This run uses the IHP SG13G2 PDK with a modified .lib file. The gates' delay, capacitance and power values were changed, so the results differ from those of the original IHP SG13G2. The other PDK files (.lef, .gds, wire RC) are unchanged.

$ cat config.mk
export PLATFORM = ihp-sg13g2
export DESIGN_NAME = mcb_cmd_scheduler
export DESIGN_NICKNAME = d
export VERILOG_FILES = /design/src/rtl/mcb_cmd_scheduler_pkg.sv /design/src/rtl/mcb_cmd_scheduler_rr_arbiter.sv /design/src/rtl/mcb_cmd_scheduler.sv
export SDC_FILE = /design/constraint.sdc
export NUM_CORES = 1
export LEC_CHECK = 0
export BUFFER_PORTS_ARGS = -buffer_cell sg13g2_buf_2
export CORE_MARGIN = 30
export CORE_UTILIZATION = 30
export DETAILED_ROUTE_END_ITERATION = 8
export LIB_FILES = /design/modified/sg13g2_stdcell_typ_1p20V_25C.lib
export RECOVER_POWER = 100
export SLEW_MARGIN = 10
export SYNTH_ARGS = -nofsm -noshare
export SYNTH_HDL_FRONTEND = slang
export SYNTH_SLANG_ARGS = --single-unit
$ cat constraint.sdc
create_clock -name clk -period 1.5 [get_ports clk]
set_input_delay 0.075 -clock clk [delete_from_list [all_inputs] [get_ports clk]]
set_output_delay 0.075 -clock clk [all_outputs]
set_load 0.005 [all_outputs]
$ cat src/rtl/mcb_cmd_scheduler_pkg.sv
// Shared types, command codes and request validation for the MCB command scheduler.
// Define MCB_CMD_AUTO_PRECHARGE_EN at build time to select the auto-precharge command codes.
package mcb_cmd_scheduler_pkg;

    typedef enum logic {
        ST_IDLE  = 1'b0,
        ST_ISSUE = 1'b1
    } state_e;

    typedef enum logic {
        SIDE_WR = 1'b0,
        SIDE_RD = 1'b1
    } side_e;

`ifdef MCB_CMD_AUTO_PRECHARGE_EN
    localparam logic [2:0] CMD_INSTR_WR = 3'b010;
    localparam logic [2:0] CMD_INSTR_RD = 3'b011;
`else
    localparam logic [2:0] CMD_INSTR_WR = 3'b000;
    localparam logic [2:0] CMD_INSTR_RD = 3'b001;
`endif

    localparam int FIFO_DEPTH_DEF = 64;

    // A request that can never be issued; it is acked with err instead.
    function automatic logic req_invalid(input logic [31:0] len,
                                         input logic [1:0]  addr_lo,
                                         input logic [31:0] depth);
        return (len == 32'd0) || (len > depth) || (addr_lo != 2'b00);
    endfunction

endpackage

$ cat src/rtl/mcb_cmd_scheduler_rr_arbiter.sv
// Two-way round-robin arbiter; rr_last remembers the side granted most recently.
// Grant is combinational; rr_last only moves when the scheduler commits a grant.
module mcb_cmd_scheduler_rr_arbiter
    import mcb_cmd_scheduler_pkg::*;
(
    input  logic       clk,
    input  logic       reset,
    input  logic       elig_wr,
    input  logic       elig_rd,
    input  logic       commit,
    output logic [1:0] grant
);

    side_e rr_last_q;
    side_e rr_last_d;

    always_comb begin
        grant     = 2'b00;
        rr_last_d = rr_last_q;
        if (elig_wr && elig_rd) begin
            grant = (rr_last_q == SIDE_RD) ? 2'b01 : 2'b10;
        end else if (elig_wr) begin
            grant = 2'b01;
        end else if (elig_rd) begin
            grant = 2'b10;
        end
        if (commit && grant[0]) begin
            rr_last_d = SIDE_WR;
        end else if (commit && grant[1]) begin
            rr_last_d = SIDE_RD;
        end
    end

    // Reset to RD so the write side wins the first tie.
    always_ff @(posedge clk) begin
        if (reset) begin
            rr_last_q <= SIDE_RD;
        end else begin
            rr_last_q <= rr_last_d;
        end
    end

endmodule

$ cat src/rtl/mcb_cmd_scheduler.sv
// MCB user-port command scheduler: round-robin between write and read requesters,
// gated on FIFO readiness. Command codes depend on MCB_CMD_AUTO_PRECHARGE_EN.
module mcb_cmd_scheduler
    import mcb_cmd_scheduler_pkg::*;
#(
    parameter int ADDR_W     = 30,
    parameter int FIFO_DEPTH = FIFO_DEPTH_DEF,
    parameter int CNT_W      = 7
) (
    input  logic              clk,
    input  logic              reset,
    input  logic              wr_req,
    input  logic [ADDR_W-1:0] wr_req_addr,
    input  logic [CNT_W-1:0]  wr_req_len,
    output logic              wr_ack,
    input  logic              rd_req,
    input  logic [ADDR_W-1:0] rd_req_addr,
    input  logic [CNT_W-1:0]  rd_req_len,
    output logic              rd_ack,
    output logic              err,
    input  logic [CNT_W-1:0]  wr_count,
    input  logic [CNT_W-1:0]  rd_count,
    input  logic              cmd_full,
    output logic              cmd_en,
    output logic [2:0]        cmd_instr,
    output logic [5:0]        cmd_bl,
    output logic [ADDR_W-1:0] cmd_addr,
    output logic              busy
);

    localparam logic [CNT_W-1:0] DEPTH_C = CNT_W'(FIFO_DEPTH);

    state_e            state_q, state_d;
    logic              wr_ack_q, wr_ack_d;
    logic              rd_ack_q, rd_ack_d;
    logic              err_q, err_d;
    logic              cmd_en_q, cmd_en_d;
    logic [2:0]        cmd_instr_q, cmd_instr_d;
    logic [5:0]        cmd_bl_q, cmd_bl_d;
    logic [ADDR_W-1:0] cmd_addr_q, cmd_addr_d;

    logic              wr_bad, rd_bad;
    logic              wr_elig, rd_elig;
    logic              commit;
    logic [CNT_W-1:0]  rd_room;
    logic [1:0]        grant;

    // A side is masked during its own ack cycle so a held req is not seen twice.
    always_comb begin
        wr_bad  = req_invalid(32'(wr_req_len), wr_req_addr[1:0], 32'(FIFO_DEPTH));
        rd_bad  = req_invalid(32'(rd_req_len), rd_req_addr[1:0], 32'(FIFO_DEPTH));
        rd_room = DEPTH_C - rd_count;
        wr_elig = (state_q == ST_IDLE) && wr_req && !wr_ack_q
                  && (wr_bad || (wr_count >= wr_req_len));
        rd_elig = (state_q == ST_IDLE) && rd_req && !rd_ack_q
                  && (rd_bad || (rd_room >= rd_req_len));
        commit  = wr_elig || rd_elig;
    end

    mcb_cmd_scheduler_rr_arbiter u_arb (
        .clk     (clk),
        .reset   (reset),
        .elig_wr (wr_elig),
        .elig_rd (rd_elig),
        .commit  (commit),
        .grant   (grant)
    );

    always_comb begin
        state_d     = state_q;
        wr_ack_d    = 1'b0;
        rd_ack_d    = 1'b0;
        err_d       = 1'b0;
        cmd_en_d    = 1'b0;
        cmd_instr_d = cmd_instr_q;
        cmd_bl_d    = cmd_bl_q;
        cmd_addr_d  = cmd_addr_q;
        case (state_q)
            ST_IDLE: begin
                if (grant[0]) begin
                    wr_ack_d = 1'b1;
                    err_d    = wr_bad;
                    if (!wr_bad) begin
                        cmd_instr_d = CMD_INSTR_WR;
                        cmd_bl_d    = wr_req_len[5:0] - 6'd1;
                        cmd_addr_d  = wr_req_addr;
                        state_d     = ST_ISSUE;
                    end
                end else if (grant[1]) begin
                    rd_ack_d = 1'b1;
                    err_d    = rd_bad;
                    if (!rd_bad) begin
                        cmd_instr_d = CMD_INSTR_RD;
                        cmd_bl_d    = rd_req_len[5:0] - 6'd1;
                        cmd_addr_d  = rd_req_addr;
                        state_d     = ST_ISSUE;
                    end
                end
            end
            ST_ISSUE: begin
                if (!cmd_full) begin
                    cmd_en_d = 1'b1;
                    state_d  = ST_IDLE;
                end
            end
            default: state_d = ST_IDLE;
        endcase
    end

    always_ff @(posedge clk) begin
        if (reset) begin
            state_q     <= ST_IDLE;
            wr_ack_q    <= 1'b0;
            rd_ack_q    <= 1'b0;
            err_q       <= 1'b0;
            cmd_en_q    <= 1'b0;
            cmd_instr_q <= 3'b000;
            cmd_bl_q    <= 6'd0;
            cmd_addr_q  <= '0;
        end else begin
            state_q     <= state_d;
            wr_ack_q    <= wr_ack_d;
            rd_ack_q    <= rd_ack_d;
            err_q       <= err_d;
            cmd_en_q    <= cmd_en_d;
            cmd_instr_q <= cmd_instr_d;
            cmd_bl_q    <= cmd_bl_d;
            cmd_addr_q  <= cmd_addr_d;
        end
    end

    assign wr_ack    = wr_ack_q;
    assign rd_ack    = rd_ack_q;
    assign err       = err_q;
    assign cmd_en    = cmd_en_q;
    assign cmd_instr = cmd_instr_q;
    assign cmd_bl    = cmd_bl_q;
    assign cmd_addr  = cmd_addr_q;
    assign busy      = (state_q != ST_IDLE);

endmodule

$ cat ihp-sg13g2_excerpts/config.mk
# Some lines of ihp-sg13g2/config.mk
# The design's config.mk overrides what is set with ?=.
export DONT_USE_CELLS += \
sg13g2_lgcp_1 \
sg13g2_sighold \
sg13g2_slgcp_1 \
sg13g2_dfrbp_2
export IO_PLACER_V ?= Metal2
export IO_PLACER_H ?= Metal3
export MIN_ROUTING_LAYER    ?= Metal2
export MAX_ROUTING_LAYER    ?= Metal5
$ cat ihp-sg13g2_excerpts/tech.lef
# Some lines of ihp-sg13g2/lef/sg13g2_tech.lef
LAYER Metal1
  TYPE ROUTING ;
  DIRECTION HORIZONTAL ;
  PITCH 0.42 ;
  WIDTH 0.16 ;
END Metal1
LAYER Metal2
  TYPE ROUTING ;
  DIRECTION VERTICAL ;
  PITCH 0.48 ;
  WIDTH 0.20 ;
END Metal2
LAYER Metal3
  TYPE ROUTING ;
  DIRECTION HORIZONTAL ;
  PITCH 0.42 ;
  WIDTH 0.20 ;
END Metal3
LAYER Metal4
  TYPE ROUTING ;
  DIRECTION VERTICAL ;
  PITCH 0.48 ;
  WIDTH 0.20 ;
END Metal4
LAYER Metal5
  TYPE ROUTING ;
  DIRECTION HORIZONTAL ;
  PITCH 0.42 ;
  WIDTH 0.20 ;
END Metal5
# Some lines of ihp-sg13g2/lef/sg13g2_stdcell.lef
SITE CoreSite
  CLASS CORE ;
  SIZE 0.48 BY 3.78 ;
END CoreSite
$ cat ihp-sg13g2_excerpts/setRC.tcl
# Some lines of ihp-sg13g2/setRC.tcl
# Resistance in kohm and capacitance in pF, per um of wire. Final timing uses extracted values instead.
set_layer_rc -layer Metal2 -resistance 2.53519E-03 -capacitance 1.69121E-04
set_layer_rc -layer Metal3 -resistance 1.54329E-03 -capacitance 1.82832E-04
set_layer_rc -layer Metal4 -resistance 6.31424E-04 -capacitance 1.66454E-04
set_layer_rc -layer Metal5 -resistance 6.84051E-04 -capacitance 8.57431E-05
set_wire_rc -signal -resistance 2.07259E-03 -capacitance 1.73072E-04
set_wire_rc -clock -resistance 2.48603E-03 -capacitance 1.44812E-04
$ cat ihp-sg13g2_excerpts/modified/cells.lib
/* modified .lib: these are not the original PDK's values */
/* Excerpt of the modified library that the flow read. It holds, for a selection of cell families,
   the type with the most total area after synthesis of the first run. It also covers part of the
   worst setup path after synthesis of the first run. Some of that path's arcs have their delay
   table, with only the index points near the path's slews and loads. Where several tables fit an
   arc's edges, the slowest sets its delay; tables that set no delay on this path are left out. The
   other tables are samples, cut to their first index points. Other cells, attributes and tables are
   omitted. */
/* /design/modified/sg13g2_stdcell_typ_1p20V_25C.lib (modified) */
library (sg13g2_stdcell_typ_1p20V_25C) {
  delay_model : table_lookup;
  capacitive_load_unit (1,pf);
  leakage_power_unit : "1pW";
  time_unit : "1ns";
  voltage_unit : "1V";
  input_threshold_pct_fall : 50;
  input_threshold_pct_rise : 50;
  nom_voltage : 1.2;
  output_threshold_pct_fall : 50;
  output_threshold_pct_rise : 50;
  slew_lower_threshold_pct_fall : 20;
  slew_lower_threshold_pct_rise : 20;
  slew_upper_threshold_pct_fall : 80;
  slew_upper_threshold_pct_rise : 80;
  power_lut_template (POWER_7x7ds1) {
    variable_1 : input_transition_time;
    variable_2 : total_output_net_capacitance;
  }
  lu_table_template (TIMING_DELAY_7x7ds1) {
    variable_1 : input_net_transition;
    variable_2 : total_output_net_capacitance;
  }
  power_lut_template (passive_POWER_7x1ds1) {
    variable_1 : input_transition_time;
  }
  cell (sg13g2_a21oi_1) {
    area : 9.072;
    cell_leakage_power : 84.713;
    pin (Y) {
      direction : "output";
      function : "!((A1*A2)+B1)";
      max_capacitance : 0.3;
    }
    pin (A1) {
      direction : "input";
      capacitance : 0.0039181;
    }
    pin (A2) {
      direction : "input";
      capacitance : 0.00396434;
    }
    pin (B1) {
      direction : "input";
      capacitance : 0.00374178;
    }
  }
  cell (sg13g2_a22oi_1) {
    area : 10.8486;
    pin (Y) {
      direction : "output";
      function : "!((A1*A2)+(B1*B2))";
      max_capacitance : 0.3;
      timing () {
        related_pin : "A2";
        timing_sense : negative_unate;
        timing_type : combinational;
        when : "(A1 * B1)";
        cell_rise (TIMING_DELAY_7x7ds1) {
          index_1 ("0.0186, 0.0966, 0.174");
          index_2 ("0.001, 0.0234");
          values ( \
            "0.0442018, 0.138362", \
            "0.0658348, 0.162685", \
            "0.0793771, 0.183102" \
          );
        }
      }
    }
    pin (A1) {
      direction : "input";
      capacitance : 0.00403469;
    }
    pin (A2) {
      direction : "input";
      capacitance : 0.0040244;
    }
    pin (B1) {
      direction : "input";
      capacitance : 0.00394923;
    }
    pin (B2) {
      direction : "input";
      capacitance : 0.00392001;
    }
  }
  cell (sg13g2_and2_1) {
    area : 9.072;
    cell_leakage_power : 74.3094;
    pin (X) {
      direction : "output";
      function : "(A*B)";
      max_capacitance : 0.3;
    }
    pin (A) {
      direction : "input";
      capacitance : 0.00371214;
    }
    pin (B) {
      direction : "input";
      capacitance : 0.00370274;
    }
  }
  cell (sg13g2_and4_1) {
    area : 14.5152;
    pin (X) {
      direction : "output";
      function : "(A*B*C*D)";
      max_capacitance : 0.3;
      timing () {
        related_pin : "D";
        timing_sense : positive_unate;
        timing_type : combinational;
        cell_rise (TIMING_DELAY_7x7ds1) {
          index_1 ("0.0966, 0.174, 0.3294");
          index_2 ("0.001, 0.0234, 0.039");
          values ( \
            "0.145829, 0.218238, 0.257736", \
            "0.163688, 0.237007, 0.276496", \
            "0.191145, 0.266823, 0.307005" \
          );
        }
      }
    }
    pin (A) {
      direction : "input";
      capacitance : 0.00345986;
    }
    pin (B) {
      direction : "input";
      capacitance : 0.00364385;
    }
    pin (C) {
      direction : "input";
      capacitance : 0.00363714;
    }
    pin (D) {
      direction : "input";
      capacitance : 0.00364876;
    }
  }
  cell (sg13g2_buf_4) {
    area : 14.5152;
    cell_leakage_power : 188.918;
    pin (X) {
      direction : "output";
      function : "A";
      max_capacitance : 1.2;
    }
    pin (A) {
      direction : "input";
      capacitance : 0.00522003;
    }
  }
  cell (sg13g2_buf_8) {
    area : 23.5872;
    pin (X) {
      direction : "output";
      function : "A";
      max_capacitance : 2.4;
      timing () {
        related_pin : "A";
        timing_sense : positive_unate;
        timing_type : combinational;
        cell_rise (TIMING_DELAY_7x7ds1) {
          index_1 ("0.0186, 0.0966, 0.174");
          index_2 ("0.001, 0.1872, 0.312");
          values ( \
            "0.0335222, 0.0772266, 0.103547", \
            "0.0562071, 0.100617, 0.126848", \
            "0.0709656, 0.116554, 0.142728" \
          );
        }
      }
    }
    pin (A) {
      direction : "input";
      capacitance : 0.0120777;
    }
  }
  cell (sg13g2_dfrbpq_1) {
    area : 48.9888;
    cell_leakage_power : 245.048;
    pin (Q) {
      direction : "output";
      function : "IQ";
      max_capacitance : 0.3;
      timing () {
        related_pin : "CLK";
        timing_sense : non_unate;
        timing_type : rising_edge;
        cell_rise (TIMING_DELAY_7x7ds1) {
          index_1 ("0.0186, 0.0966");
          index_2 ("0.001, 0.0234, 0.039");
          values ( \
            "0.132865, 0.188323, 0.225141", \
            "0.164801, 0.220747, 0.257664" \
          );
        }
      }
    }
    pin (CLK) {
      direction : "input";
      capacitance : 0.00276968;
      internal_power () {
        rise_power (passive_POWER_7x1ds1) {
          index_1 ("0.0186, 0.0966");
          values ( \
            "0.0111573, 0.0107671" \
          );
        }
      }
    }
    pin (D) {
      direction : "input";
      capacitance : 0.00141962;
    }
    pin (RESET_B) {
      direction : "input";
      capacitance : 0.00508666;
    }
    ff (IQ,IQN) {
      clear : "RESET_B'";
      clocked_on : "CLK";
      next_state : "D";
    }
  }
  cell (sg13g2_inv_1) {
    area : 5.4432;
    cell_leakage_power : 43.4722;
    pin (Y) {
      direction : "output";
      function : "!(A)";
      max_capacitance : 0.3;
      timing () {
        related_pin : "A";
        timing_sense : negative_unate;
        timing_type : combinational;
        cell_rise (TIMING_DELAY_7x7ds1) {
          index_1 ("0.0186, 0.0966");
          index_2 ("0.001, 0.0234");
          values ( \
            "0.0205647, 0.0848969", \
            "0.0398334, 0.127379" \
          );
        }
      }
    }
    pin (A) {
      direction : "input";
      capacitance : 0.00324022;
    }
  }
  cell (sg13g2_mux2_1) {
    area : 18.144;
    cell_leakage_power : 123.169;
    pin (X) {
      direction : "output";
      function : "(!S*A0)+(S*A1)";
      max_capacitance : 0.3;
      timing () {
        related_pin : "S";
        timing_sense : negative_unate;
        timing_type : combinational;
        when : "(A0 * !A1)";
        cell_fall (TIMING_DELAY_7x7ds1) {
          index_1 ("0.0186, 0.0966");
          index_2 ("0.001, 0.0234");
          values ( \
            "0.142765, 0.210825", \
            "0.177152, 0.245137" \
          );
        }
      }
      internal_power () {
        related_pin : "S";
        rise_power (POWER_7x7ds1) {
          index_1 ("0.0186, 0.0966");
          index_2 ("0.001, 0.0234, 0.039");
          values ( \
            "0.00744295, 0.00775504, 0.00777759", \
            "0.00736805, 0.00766432, 0.00771221" \
          );
        }
      }
    }
    pin (A0) {
      direction : "input";
      capacitance : 0.00400399;
    }
    pin (A1) {
      direction : "input";
      capacitance : 0.00415384;
    }
    pin (S) {
      direction : "input";
      capacitance : 0.00727245;
    }
  }
  cell (sg13g2_nand2b_1) {
    area : 9.072;
    cell_leakage_power : 114.47;
    pin (Y) {
      direction : "output";
      function : "!(!A_N*B)";
      max_capacitance : 0.3;
      timing () {
        related_pin : "A_N";
        timing_sense : positive_unate;
        timing_type : combinational;
        cell_rise (TIMING_DELAY_7x7ds1) {
          index_1 ("0.0186, 0.0966, 0.174");
          index_2 ("0.001, 0.0234");
          values ( \
            "0.056778, 0.128144", \
            "0.0931308, 0.165119", \
            "0.116058, 0.188704" \
          );
        }
      }
    }
    pin (A_N) {
      direction : "input";
      capacitance : 0.00273546;
    }
    pin (B) {
      direction : "input";
      capacitance : 0.00369095;
    }
  }
  cell (sg13g2_nor3_1) {
    area : 9.072;
    cell_leakage_power : 57.0505;
    pin (Y) {
      direction : "output";
      function : "!(A+B+C)";
      max_capacitance : 0.3;
      internal_power () {
        related_pin : "C";
        rise_power (POWER_7x7ds1) {
          index_1 ("0.0186, 0.0966");
          index_2 ("0.001, 0.0234");
          values ( \
            "0.00253716, 0.00281625", \
            "0.00242186, 0.00263301" \
          );
        }
      }
    }
    pin (A) {
      direction : "input";
      capacitance : 0.00385405;
    }
    pin (B) {
      direction : "input";
      capacitance : 0.00386849;
    }
    pin (C) {
      direction : "input";
      capacitance : 0.00371041;
    }
  }
  cell (sg13g2_nor3_2) {
    area : 16.3296;
    pin (Y) {
      direction : "output";
      function : "!(A+B+C)";
      max_capacitance : 0.6;
      timing () {
        related_pin : "C";
        timing_sense : negative_unate;
        timing_type : combinational;
        cell_fall (TIMING_DELAY_7x7ds1) {
          index_1 ("0.0186, 0.0966, 0.174");
          index_2 ("0.001, 0.0468, 0.078");
          values ( \
            "0.0216966, 0.0742884, 0.108516", \
            "0.0429566, 0.120246, 0.157292", \
            "0.0538467, 0.154635, 0.198115" \
          );
        }
      }
    }
    pin (A) {
      direction : "input";
      capacitance : 0.0073724;
    }
    pin (B) {
      direction : "input";
      capacitance : 0.0073623;
    }
    pin (C) {
      direction : "input";
      capacitance : 0.00713197;
    }
  }
  cell (sg13g2_o21ai_1) {
    area : 9.072;
    cell_leakage_power : 113.976;
    pin (Y) {
      direction : "output";
      function : "!((A1+A2)*B1)";
      max_capacitance : 0.3;
      timing () {
        related_pin : "A1";
        timing_sense : negative_unate;
        timing_type : combinational;
        cell_rise (TIMING_DELAY_7x7ds1) {
          index_1 ("0.0186, 0.0966");
          index_2 ("0.001, 0.0234, 0.039");
          values ( \
            "0.0474575, 0.158775, 0.234999", \
            "0.0676973, 0.181783, 0.258207" \
          );
        }
      }
    }
    pin (A1) {
      direction : "input";
      capacitance : 0.00333783;
    }
    pin (A2) {
      direction : "input";
      capacitance : 0.00330719;
    }
    pin (B1) {
      direction : "input";
      capacitance : 0.00317753;
    }
  }
  cell (sg13g2_or2_1) {
    area : 9.072;
    cell_leakage_power : 64.3412;
    pin (X) {
      direction : "output";
      function : "(A+B)";
      max_capacitance : 0.3;
    }
    pin (A) {
      direction : "input";
      capacitance : 0.00350563;
    }
    pin (B) {
      direction : "input";
      capacitance : 0.00326191;
    }
  }
  cell (sg13g2_or4_1) {
    area : 14.5152;
    pin (X) {
      direction : "output";
      function : "(A+B+C+D)";
      max_capacitance : 0.3;
      timing () {
        related_pin : "A";
        timing_sense : positive_unate;
        timing_type : combinational;
        cell_fall (TIMING_DELAY_7x7ds1) {
          index_1 ("0.0186, 0.0966");
          index_2 ("0.001, 0.0234, 0.039, 0.0648");
          values ( \
            "0.113658, 0.166708, 0.191757, 0.229742", \
            "0.129631, 0.182668, 0.208155, 0.24583" \
          );
        }
      }
    }
    pin (A) {
      direction : "input";
      capacitance : 0.00367475;
    }
    pin (B) {
      direction : "input";
      capacitance : 0.00354595;
    }
    pin (C) {
      direction : "input";
      capacitance : 0.00349943;
    }
    pin (D) {
      direction : "input";
      capacitance : 0.00338285;
    }
  }
  cell (sg13g2_tiehi) {
    area : 7.2576;
    cell_leakage_power : 60.9694;
    pin (L_HI) {
      direction : "output";
      function : "1";
    }
  }
  cell (sg13g2_xnor2_1) {
    area : 14.5152;
    cell_leakage_power : 163.604;
    pin (Y) {
      direction : "output";
      function : "!(A^B)";
      max_capacitance : 0.3;
    }
    pin (A) {
      direction : "input";
      capacitance : 0.00697102;
    }
    pin (B) {
      direction : "input";
      capacitance : 0.0063095;
    }
  }
  cell (sg13g2_xor2_1) {
    area : 14.5152;
    pin (X) {
      direction : "output";
      function : "(A^B)";
      max_capacitance : 0.3;
      timing () {
        related_pin : "B";
        timing_sense : non_unate;
        timing_type : combinational;
        cell_rise (TIMING_DELAY_7x7ds1) {
          index_1 ("0.0186, 0.0966");
          index_2 ("0.001, 0.0234, 0.039");
          values ( \
            "0.0362766, 0.131844, 0.196775", \
            "0.0552299, 0.155015, 0.220266" \
          );
        }
      }
    }
    pin (A) {
      direction : "input";
      capacitance : 0.00712413;
    }
    pin (B) {
      direction : "input";
      capacitance : 0.00636816;
    }
  }
}
# results with the modified .lib
=== The excerpt's cells in the synthesized netlist of the first run ===
{| class="wikitable"
|+ Cells by type
! cell !! number !! area of all instances (sq um)
|-
| dfrbpq_1 || 43 || 2106.5
|-
| mux2_1 || 34 || 616.9
|-
| nor3_1 || 38 || 344.7
|-
| o21ai_1 || 15 || 136.1
|-
| xnor2_1 || 8 || 116.1
|-
| a21oi_1 || 12 || 108.9
|-
| nand2b_1 || 12 || 108.9
|-
| inv_1 || 17 || 92.5
|-
| buf_4 || 6 || 87.1
|-
| and2_1 || 9 || 81.6
|-
| or2_1 || 7 || 63.5
|-
| a22oi_1 || 5 || 54.2
|-
| buf_8 || 2 || 47.2
|-
| or4_1 || 3 || 43.5
|-
| nor3_2 || 2 || 32.7
|-
| xor2_1 || 2 || 29.0
|-
| and4_1 || 1 || 14.5
|-
| tiehi || 1 || 7.3
|-
| types not in the excerpt (16) || 115 || 1046.9
|-
| all cells || 332 || 5138.2
|}

=== Worst setup path after synthesis of the first run, arc by arc ===
Ideal clock, no wire load.

* Kind: input-to-reg
* Input arrival: 0.0750 ns

{| class="wikitable"
|+ Arc by arc
! cell !! arc !! transitions !! slew at the input (ns) !! output load (pF) !! cell delay (ns)
|-
| or4_1 || A->X || fall->fall || 0.0000 || 0.0243 || 0.1644
|-
| or3_1 || C->X || fall->fall || 0.0669 || 0.0098 || 0.0975
|-
| xor2_1 || B->X || fall->rise || 0.0334 || 0.0116 || 0.0853
|-
| a22oi_1 || A1->Y || rise->fall || 0.0883 || 0.0107 || 0.0850
|-
| a22oi_1 || A2->Y || fall->rise || 0.0764 || 0.0113 || 0.1046
|-
| and4_1 || D->X || rise->rise || 0.0967 || 0.0217 || 0.2128
|-
| buf_8 || A->X || rise->rise || 0.0977 || 0.0783 || 0.0749
|-
| buf_8 || A->X || rise->rise || 0.0326 || 0.0701 || 0.0538
|-
| mux2_1 || S->X || rise->fall || 0.0290 || 0.0036 || 0.1554
|-
| nor2_1 || B->Y || fall->rise || 0.0377 || 0.0074 || 0.0787
|-
| nor3_2 || C->Y || rise->fall || 0.0806 || 0.0014 || 0.0393
|}

* Data arrival time: 1.2266 ns
* Data required time: 1.3954 ns
* Setup slack: 0.1688 ns

# results with the modified .lib
==> impl_results.md, run 1 <==
- Initial Util: 30.6%
- DP HPWL: 12300 µm
- Hold EP: cmd_en$_SDFF_PP0_
- CTS tree: done
- Slew HR: 88.8%
- Number of max-cap violations: 0
- Cell count after synthesis: 332
- Critical Path RT: 1.52 ns
- Core Area: 16800 µm²
- Worst VDD drop: 4.94 mV
- Global Route Usage Sum: 5.03%
- Routed length per placed instance: 25.7 µm
- Worst setup EP type: register
- Sum Neg Setup Slack: 0 ns
- Critical path's slowest cell: and4_1
- CP max stage delay: 0.19 ns
- Pin count of the biggest net entering global routing: 9
- Htree depth: 3
- # resized after CTS: 0
- Clk_skew: 0.00241 ns
- Synth Cell Area: 5140 µm²
- Gpl congestion: 0.592
- Setup violations, final: 0
- Outcome: completed
- Via/cell ratio: 5.07
- Startpoint of the worst hold path: cmd_full
- CTS hold repair buffers: 0
- Synth Warn #: 1
- Commonest non-fill, non-tap cell in the layout: buf_2
- Worst path cell trace: buf_2, or4_1, or3_1, xor2_1, nand2_1, a22oi_1, and4_1, a22oi_1, buf_1, buf_2, nor2b_1, nor3_1
- PortBufs: 134
- Commonest non-fill, non-tap cells in the layout: buf_2, buf_1, dfrbpq_1, tiehi, nor3_1
- Longest Clk Path Bufs: 2
- P per Cell Area: 396 nW/µm²
- Max Fclk: 733 MHz
- Startpoint types: input port
- CP Class: in -> reg
- Final Routed Wirelength: 13800 µm
- # Taps: 0
- Post-CTS setup buffers: 0
- Final hold vios: 0
- Multi-input gate area: 2710 µm²
- CTS sink count: 43
- Crit path max fanout: 8
- RSZ-0062 raised after global routing: no
- Clock Latency Late Sink: 0.14 ns
- Router iterations before antenna repair: 4
- Leakage Power: 638 nW
- IO Pins: 137
- Die W: 191 µm
- Clock slew at reported path FFs: 0.03 ns
- R2R Setup Slk: 0.15 ns
- Number of diodes: 0
- Critical R2R Launch: busy$_SDFF_PP0_
- DRC viols: 0
- Worst Tran Pin Value: 0.281 ns
- Syn Area/Cell: 15.5 µm²
- Antenna Nets Post-Route: 0
- Placed cell count: 524
- First-pass GRT wire length: 20200 µm
- Critical path data arrival time: 1.39 ns
- Max-fanout violation count: 0
- Sequential area share after synthesis: 41.0%
- Hold Path Depth: 2
- Final nets: 628
- Final design utilization: 40.7%
- Initial antenna violation count: 0
- Site row count: 34
- Gr ovfl total: 0
- Area delta synth->final: 33.1%
- Netlist cell types: 34
- Pins Over Slew Limit: 0
- Tot Pwr: 2.71 mW
- Final Critical Period: 1.36 ns
- Seq cells post-synth: 43
- Finished Layout Cells: 538
- CTS root buffer: buf_4
- Detailed-route via count: 2726
- Reg2reg end: cmd_addr[26]$_SDFFE_PP0P_
- Number of global-route vias before repair: 2912
- Part of the cycle the worst path needs: 90.9%
- Seq. cell area: 2110 µm²
- Hold Path Class: in -> reg
- Die Y: 191 µm
- 1st-iter DRT viols: 106
- Share of layout cells above drive strength 1: 21.0%
- Die Area: 36400 µm²
- Total CTS buffers: 9
- Fillers: 1097
- FF-to-FF path depth: 10
-- layout make-up --
class | count | area share [%]
inverter | 17 | 1.35
sequential | 43 | 30.8
tie | 45 | 4.78
clock buffer | 14 | 2.44
timing repair buffer | 168 | 20.9
multi-input combinational | 251 | 39.7
-- state kept, by name (all words and copies together) (netlist names) --
signal	cells
busy	1
cmd_addr	30
cmd_bl	6
cmd_en	1
cmd_instr	1
err	1
rd_ack	1
u_arb.rr_last_q	1
wr_ack	1
-- how the worst max path moves through the flow --
stage	from	endpoint	slack [ns]	cells past startpoint
floorplan	rd_count[1]	cmd_addr[29]$_SDFFE_PP0P_	0.17	11
global placement	rd_count[1]	cmd_addr[12]$_SDFFE_PP0P_	0.04	13
finish	rd_count[1]	cmd_addr[21]$_SDFFE_PP0P_	0.14	12
detailed placement	rd_count[1]	cmd_addr[9]$_SDFFE_PP0P_	-0.003	13
global route	rd_count[1]	cmd_addr[21]$_SDFFE_PP0P_	0.01	13
CTS	busy$_SDFF_PP0_	cmd_addr[9]$_SDFFE_PP0P_	0.1	11
-- metal layers --
layer | wire length [µm] | track usage [%]
Metal2 | 7950 | 13.0
Metal3 | 5820 | 7.63
Metal4 | 54 | 0
Metal5 | 11 | 0
-- worst max-delay path: cells and delay by family --
family | cells | cell delay [ns]
buf+inv | 3 | 0.24
simple gates | 6 | 0.77
xor+xnor | 1 | 0.10
compound gates | 2 | 0.20
-- per-stage QoR --
stage	hold WS, ns	setup WS [ns]	cell area, µm²
6_report	0.0349	0.136	6840
5_1_grt	0.0220	0.0122	6840
4_1_cts	0.0257	0.0974	6920
3_5_place_dp	0.174	-0.00344	6750
3_3_place_gp	0.174	0.0439	6750
2_1_floorplan	0.124	0.169	5450
-- cell usage after synthesis, drive strengths merged --
master / instances / area (µm²)
inv: 17 / 92.5
mux2: 34 / 617
buf: 19 / 220
nor4: 3 / 54.4
a21o: 2 / 25.4
or3: 2 / 25.4
a21oi: 12 / 109
and4: 1 / 14.5
nor3: 40 / 377
o21ai: 15 / 136
or4: 3 / 43.5
dfrbpq: 43 / 2110
nor2b: 35 / 318
xor2: 2 / 29.0
tielo: 1 / 7.26
and2: 9 / 81.6
nand3b: 1 / 12.7
tiehi: 1 / 7.26
nand3: 3 / 27.2
a221oi: 6 / 87.1
and3: 5 / 63.5
or2: 7 / 63.5
nor2: 35 / 258
nand2: 10 / 72.6
nand2b: 12 / 109
xnor2: 8 / 116
nand4: 1 / 10.9
a22oi: 5 / 54.2
-- power by group --
group / internal (mW) / switching, mW / total [mW]
registers: 1.65 / 0.0244 / 1.68
logic: 0.240 / 0.272 / 0.512
clock network: 0.239 / 0.278 / 0.518
total: 2.13 / 0.575 / 2.71
-- logic make-up after synthesis --
group,count (synthesis),synth area share (%)
AND/OR/NAND/NOR,167,29.8
flip-flops,43,41.0
AO/OA/AOI/OAI,40,8.01
buffers and inverters,36,6.07
multiplexers,34,12.0
XOR/XNOR,10,2.82
other,2,0.282
(Power assumes the default switching activity.)
==> run 2: changes to the inputs <==
--- a/config.mk
+++ b/config.mk
@@ -6,10 +6,14 @@
 export NUM_CORES = 1
 export LEC_CHECK = 0
 export BUFFER_PORTS_ARGS = -buffer_cell sg13g2_buf_2
+export CELL_PAD_IN_SITES_DETAIL_PLACEMENT = 1
+export CELL_PAD_IN_SITES_GLOBAL_PLACEMENT = 1
 export CORE_MARGIN = 30
 export CORE_UTILIZATION = 30
 export DETAILED_ROUTE_END_ITERATION = 8
+export GPL_ROUTABILITY_DRIVEN = 0
 export LIB_FILES = /design/modified/sg13g2_stdcell_typ_1p20V_25C.lib
+export PLACE_DENSITY_LB_ADDON = 0.1
 export RECOVER_POWER = 100
 export SLEW_MARGIN = 10
 export SYNTH_ARGS = -nofsm -noshare
==> constraint.sdc (replaced) <==
create_clock -name clk -period 1.65 [get_ports clk]
set_input_delay 0.0825 -clock clk [delete_from_list [all_inputs] [get_ports clk]]
set_output_delay 0.0825 -clock clk [all_outputs]
set_load 0.005 [all_outputs]
# results with the modified .lib
==> run 2 against run 1 <==
Clock power fell by 7.9%. Non-clock buffer count fell by 2. Wire length rose by 4.5%.
==> impl_results.md, run 2 (same netlist as run 1, synthesis figures left out) <==
- Leakage Power: 587 nW (-8.1%)
- Longest Clk Path Bufs: 2 (unchanged)
- Placed inst area: 6810 µm² (+0.83%)
- Metal4 Use GR: 0% (unchanged)
- Final hold vios: 0 (unchanged)
- CTS root buffer: buf_4
- Final Critical Period: 1.50 ns
- Sum Neg Setup Slack: 0 ns (unchanged)
- Die Area: 36400 µm² (unchanged)
- Commonest non-fill, non-tap cell in the layout: buf_2
- First-pass GRT wire length: 21500 µm (+6.5%)
- CP Class: in -> reg
- Max Fclk: 668 MHz
- Finished Layout Cells: 536 (-0.37%)
- CTS hold repair buffers: 0 (unchanged)
- Busiest grt layer: Metal2
- Max reg flops: 30 (unchanged)
- Part of the cycle the worst path needs: 90.7%
- # resized after CTS: 0 (unchanged)
- Die W: 191 µm (unchanged)
- Detailed-route via count: 2741 (+0.55%)
- Pin count of the biggest net entering global routing: 9 (unchanged)
- Router iterations before antenna repair: 4 (unchanged)
- Die Y: 191 µm (unchanged)
- # Taps: 0 (unchanged)
- IO Pins: 137 (unchanged)
- Placed cell count: 522 (-0.38%)
- Startpoint types: input port
- Hold Slack: 0.0350 ns (+0.000154 ns)
- CTS sink count: 43 (unchanged)
- Critical Path RT: 1.68 ns (+0.16 ns)
- Area delta synth->final: 33.6%
- RSZ-0062 raised after global routing: no
- Worst VDD drop: 2.16 mV (-56%)
- Via/cell ratio: 5.11 (+0.93%)
- Crit path max fanout: 8 (unchanged)
- PortBufs: 134 (unchanged)
- DRC viols: 0 (unchanged)
- P per Cell Area: 360 nW/µm² (-9.2%)
- Clock slew at reported path FFs: 0.03 ns (about the same)
- GR Util Metal2: 13.2% (+0.21 points)
- Global Route Usage Sum: 5.37% (+0.35 points)
- Number of global-route vias before repair: 3139 (+7.8%)
- Critical path data arrival time: 1.53 ns (+0.14 ns)
- Max-fanout violation count: 0 (unchanged)
- Routed length per placed instance: 27.0 µm (+4.8%)
- R2R Setup Slk: 0.21 ns (+0.06 ns)
- Final Routed Wirelength: 14500 µm (+4.5%)
- Initial antenna violation count: 0 (unchanged)
- Tot Pwr: 2.47 mW (-8.8%)
- Core Area: 16800 µm² (unchanged)
- Slew HR: 90.4% (+1.7 points)
- Hold Path Class: in -> reg
- Final nets: 626 (-0.32%)
- Final design utilization: 40.9% (+0.16 points)
- Grt Metal3 use: 8.70% (+1.1 points)
- Htree depth: 3 (unchanged)
- 1st-iter DRT viols: 102 (-3.8%)
- Clk_skew: 0.00365 ns (+0.00123 ns)
- Worst setup EP type: register
- Pins Over Slew Limit: 0 (unchanged)
- Number of diodes: 0 (unchanged)
- Fin area: 6860 µm² (+0.40%)
- Setup violations, final: 0 (unchanged)
- Antenna Nets Post-Route: 0 (unchanged)
- CTS tree: done
- Commonest non-fill, non-tap cells in the layout: buf_2, buf_1, dfrbpq_1, tiehi, nor3_1
- Worst slack, placed: 0.0468 ns (+0.0502 ns)
- DP HPWL: 12600 µm (+3.1%)
- Worst Tran Pin Value: 0.239 ns (-0.0417 ns)
- Outcome: completed
- Gr ovfl total: 0 (unchanged)
- Share of layout cells above drive strength 1: 21.5% (+0.45 points)
- Initial Util: 30.6% (unchanged)
- Total CTS buffers: 9 (unchanged)
- Clock Latency Late Sink: 0.14 ns (about the same)
- Post-CTS setup buffers: 0 (unchanged)
- Site row count: 34 (unchanged)
- Number of max-cap violations: 0 (unchanged)
- Final worst-path setup slack: 0.154 ns (+0.0176 ns)
## run 2: worst paths after layout
| path | from | endpoint | cells past startpoint |
|---|---|---|---|
| hold reg to reg | cmd_addr[1]$_SDFFE_PP0P_ | cmd_addr[1]$_SDFFE_PP0P_ | 1 |
| hold / removal | cmd_full | cmd_en$_SDFF_PP0_ | 2 |
| setup / recovery | rd_count[2] | cmd_addr[4]$_SDFFE_PP0P_ | 12 |
| setup reg to reg | busy$_SDFF_PP0_ | cmd_addr[23]$_SDFFE_PP0P_ | 10 |
## run 2: area by class of cell
cell class / count / area, µm²
clock buffer: 14 / 167
fill: 1255 / 9920
inverter: 17 / 92.5
multi-input combinational: 251 / 2690
sequential: 43 / 2110
tie: 45 / 327
timing repair buffer: 166 / 1480
## run 2: worst max-delay path, cell delays in order
cell and delay, ns:
buf_1 0.08, or4_1 0.17, nor2_2 0.08, nor3_1 0.07, nor4_1 0.25, or4_1 0.11, and4_1 0.15, buf_2 0.11
buf_2 0.12, mux2_1 0.19, nor2_1 0.06, nor3_1 0.05
## run 2: power by group
part           switching, mW  internal (mW)  total [mW]
Combinational          0.249          0.219       0.468
Clock                  0.259          0.217       0.477
Sequential            0.0205           1.50        1.52
## run 2: layer usage
layer	up-vias	wire length (µm)	share of wire [%]
Metal5	-	0	0
Metal2	1202	7880	55
Metal3	11	6500	45
Metal4	0	74	0.51
Metal1	1528	-	-
==> run 3: changes to the inputs <==
--- a/config.mk
+++ b/config.mk
@@ -8,8 +8,8 @@
 export BUFFER_PORTS_ARGS = -buffer_cell sg13g2_buf_2
 export CELL_PAD_IN_SITES_DETAIL_PLACEMENT = 1
 export CELL_PAD_IN_SITES_GLOBAL_PLACEMENT = 1
-export CORE_MARGIN = 30
-export CORE_UTILIZATION = 30
+export CORE_MARGIN = 20
+export CORE_UTILIZATION = 40
 export DETAILED_ROUTE_END_ITERATION = 8
 export GPL_ROUTABILITY_DRIVEN = 0
 export LIB_FILES = /design/modified/sg13g2_stdcell_typ_1p20V_25C.lib
# results with the modified .lib
==> run 3 against run 2 <==
Count of clock-buffer cells in the layout did not move. Sequential share of layout area is 0.46 points higher. Cell count fell by 0.56%. Clock power down 3%. First-iteration DRC count is 25% lower. Critical endpoint is now cmd_addr[22]$_SDFFE_PP0P_.
==> impl_results.md, run 3 (same netlist as run 1, synthesis figures left out) <==
- Critical path's slowest cell: nor3_1
- Gr ovfl total: 0 (unchanged)
- Worst setup EP type: register
- Initial Util: 41.6% (+11 points)
- First-pass GRT wire length: 20300 µm (-5.5%)
- Number of diodes: 0 (unchanged)
- Critical R2R Launch: busy$_SDFF_PP0_
- Worst VDD drop: 3.57 mV (+65%)
- Sum Neg Setup Slack: 0 ns (unchanged)
- Commonest non-fill, non-tap cells in the layout: buf_2, buf_1, dfrbpq_1, tiehi, nor3_1
- DP HPWL: 11600 µm (-8.0%)
- 1st-iter DRT viols: 76 (-25%)
- CTS root buffer: buf_4
- IO Pins: 137 (unchanged)
- CP top delay family: simple AND/OR/NAND/NOR gates
- Worst path cell trace: nor3_1, nand2b_1, nor2_1, a22oi_1, and4_1, buf_1, buf_2, mux2_1, nor2_1, nor3_1
- GR Util Metal2: 20.0% (+6.7 points)
- Fillers: 944 (-25%)
- DRC viols: 0 (unchanged)
- Tot Pwr: 2.44 mW (-1.1%)
- Final hold vios: 0 (unchanged)
- Max Fclk: 672 MHz (+0.57%)
- Share of layout cells above drive strength 1: 20.8% (-0.63 points)
- Post-CTS setup buffers: 0 (unchanged)
- Max-fanout violation count: 0 (unchanged)
- Slew HR: 87.7% (-2.8 points)
- Detailed-route via count: 2758 (+0.62%)
- CTS sink count: 43 (unchanged)
- Hold Path Depth: 2 (unchanged)
- Final Critical Period: 1.49 ns (-0.00847 ns)
- Clk_skew: 0.00213 ns (-0.00152 ns)
- Initial antenna violation count: 0 (unchanged)
- Site row count: 29 (-15%)
- Busiest grt layer: Metal2
- Metal4 Use GR: 0% (unchanged)
- FF-to-FF path depth: 10 (unchanged)
- Clock Latency Late Sink: 0.13 ns (about the same)
- Final nets: 623 (-0.48%)
- Hold Path Class: in -> reg
- Final design utilization: 54.7% (+14 points)
- Fin area: 6760 µm² (-1.5%)
- PortBufs: 134 (unchanged)
- Final worst-path setup slack: 0.163 ns (+0.00847 ns)
- Router iterations before antenna repair: 4 (unchanged)
- Grt Metal3 use: 11.2% (+2.5 points)
- Critical path data arrival time: 1.51 ns (-0.02 ns)
- Pins Over Slew Limit: 0 (unchanged)
- Number of max-cap violations: 0 (unchanged)
- Startpoint of the worst hold path: cmd_full
- Final Routed Wirelength: 13200 µm (-8.7%)
- Commonest non-fill, non-tap cell in the layout: buf_2
- Critical Path RT: 1.67 ns (about the same)
- CTS tree: done
- Hold EP: cmd_en$_SDFF_PP0_
- Crit path max fanout: 8 (unchanged)
- R2R Setup Slk: 0.16 ns (-0.05 ns)
- Global Route Usage Sum: 7.52% (+2.1 points)
- Antenna Nets Post-Route: 0 (unchanged)
- Die Y: 153 µm (-20%)
- Outcome: completed
- Area delta synth->final: 31.6%
- Worst slack, placed: 0.0865 ns (+0.0397 ns)
- Critical path buffers and inverters: 2 (-1)
- Part of the cycle the worst path needs: 90.1% (-0.51 points)
- Longest Clk Path Bufs: 2 (unchanged)
- Core Area: 12400 µm² (-26%)
- Die W: 153 µm (-20%)
- Routed length per placed instance: 24.8 µm (-8.2%)
- Htree depth: 3 (unchanged)
- # Taps: 0 (unchanged)
- Reg2reg end: cmd_addr[22]$_SDFFE_PP0P_
- Via/cell ratio: 5.17 (+1.2%)
- CP Class: reg -> reg
- P per Cell Area: 361 nW/µm² (+0.43%)
- RSZ-0062 raised after global routing: no
- Setup violations, final: 0 (unchanged)
- CP max stage delay: 0.24 ns (about the same)
- Placed inst area: 6680 µm² (-1.8%)
- Pin count of the biggest net entering global routing: 9 (unchanged)
- Worst Tran Pin Value: 0.309 ns (+0.0697 ns)
- Max reg flops: 30 (unchanged)
- Die Area: 23500 µm² (-35%)
- CTS hold repair buffers: 0 (unchanged)
- Total CTS buffers: 9 (unchanged)
- Number of global-route vias before repair: 3026 (-3.6%)
- # resized after CTS: 0 (unchanged)
- Leakage Power: 300 nW (-49%)
- Clock slew at reported path FFs: 0.03 ns (about the same)
- Startpoint types: register
-- run 3: worst max path at each step --
stage,cells past startpoint,endpoint,start
detailed placement,12,cmd_addr[22]$_SDFFE_PP0P_,rd_count[2]
global route,10,cmd_addr[22]$_SDFFE_PP0P_,busy$_SDFF_PP0_
finish,10,cmd_addr[22]$_SDFFE_PP0P_,busy$_SDFF_PP0_
CTS,10,cmd_addr[17]$_SDFFE_PP0P_,busy$_SDFF_PP0_
floorplan,11,cmd_addr[29]$_SDFFE_PP0P_,rd_count[1]
global placement,12,cmd_addr[14]$_SDFFE_PP0P_,wr_req_len[3]
-- run 3: stage by stage --
step / cells / hold slack (ns)
final: 533 / 0.0409
after global routing: 533 / 0.0307
after CTS: 533 / 0.0325
after detailed placement: 519 / 0.179
after global placement: 519 / 0.179
after floorplan: 375 / 0.132
-- run 3: area by class of cell --
cell class              count  area, µm²  share of cell area [%]
multi-input cells         251       2710                    40.0
repair buffers            163       1360                    20.2
flip-flops and latches     43       2110                    31.2
tie cells                  45        327                    4.83
clock buffers              14        167                    2.47
inverters                  17       92.5                    1.37
-- run 3: where the power goes --
group / total, mW / switching [mW] / internal, mW
registers: 1.53 / 0.0212 / 1.50
logic: 0.456 / 0.247 / 0.209
clock network: 0.463 / 0.245 / 0.217
total: 2.44 / 0.514 / 1.93
-- run 3: metal layers --
metal	part of all wire, %	wire, µm	vias up
Metal1	-	-	1519
Metal2	59	7770	1223
Metal3	41	5390	16
Metal4	0.31	41	0
Metal5	0	0	-
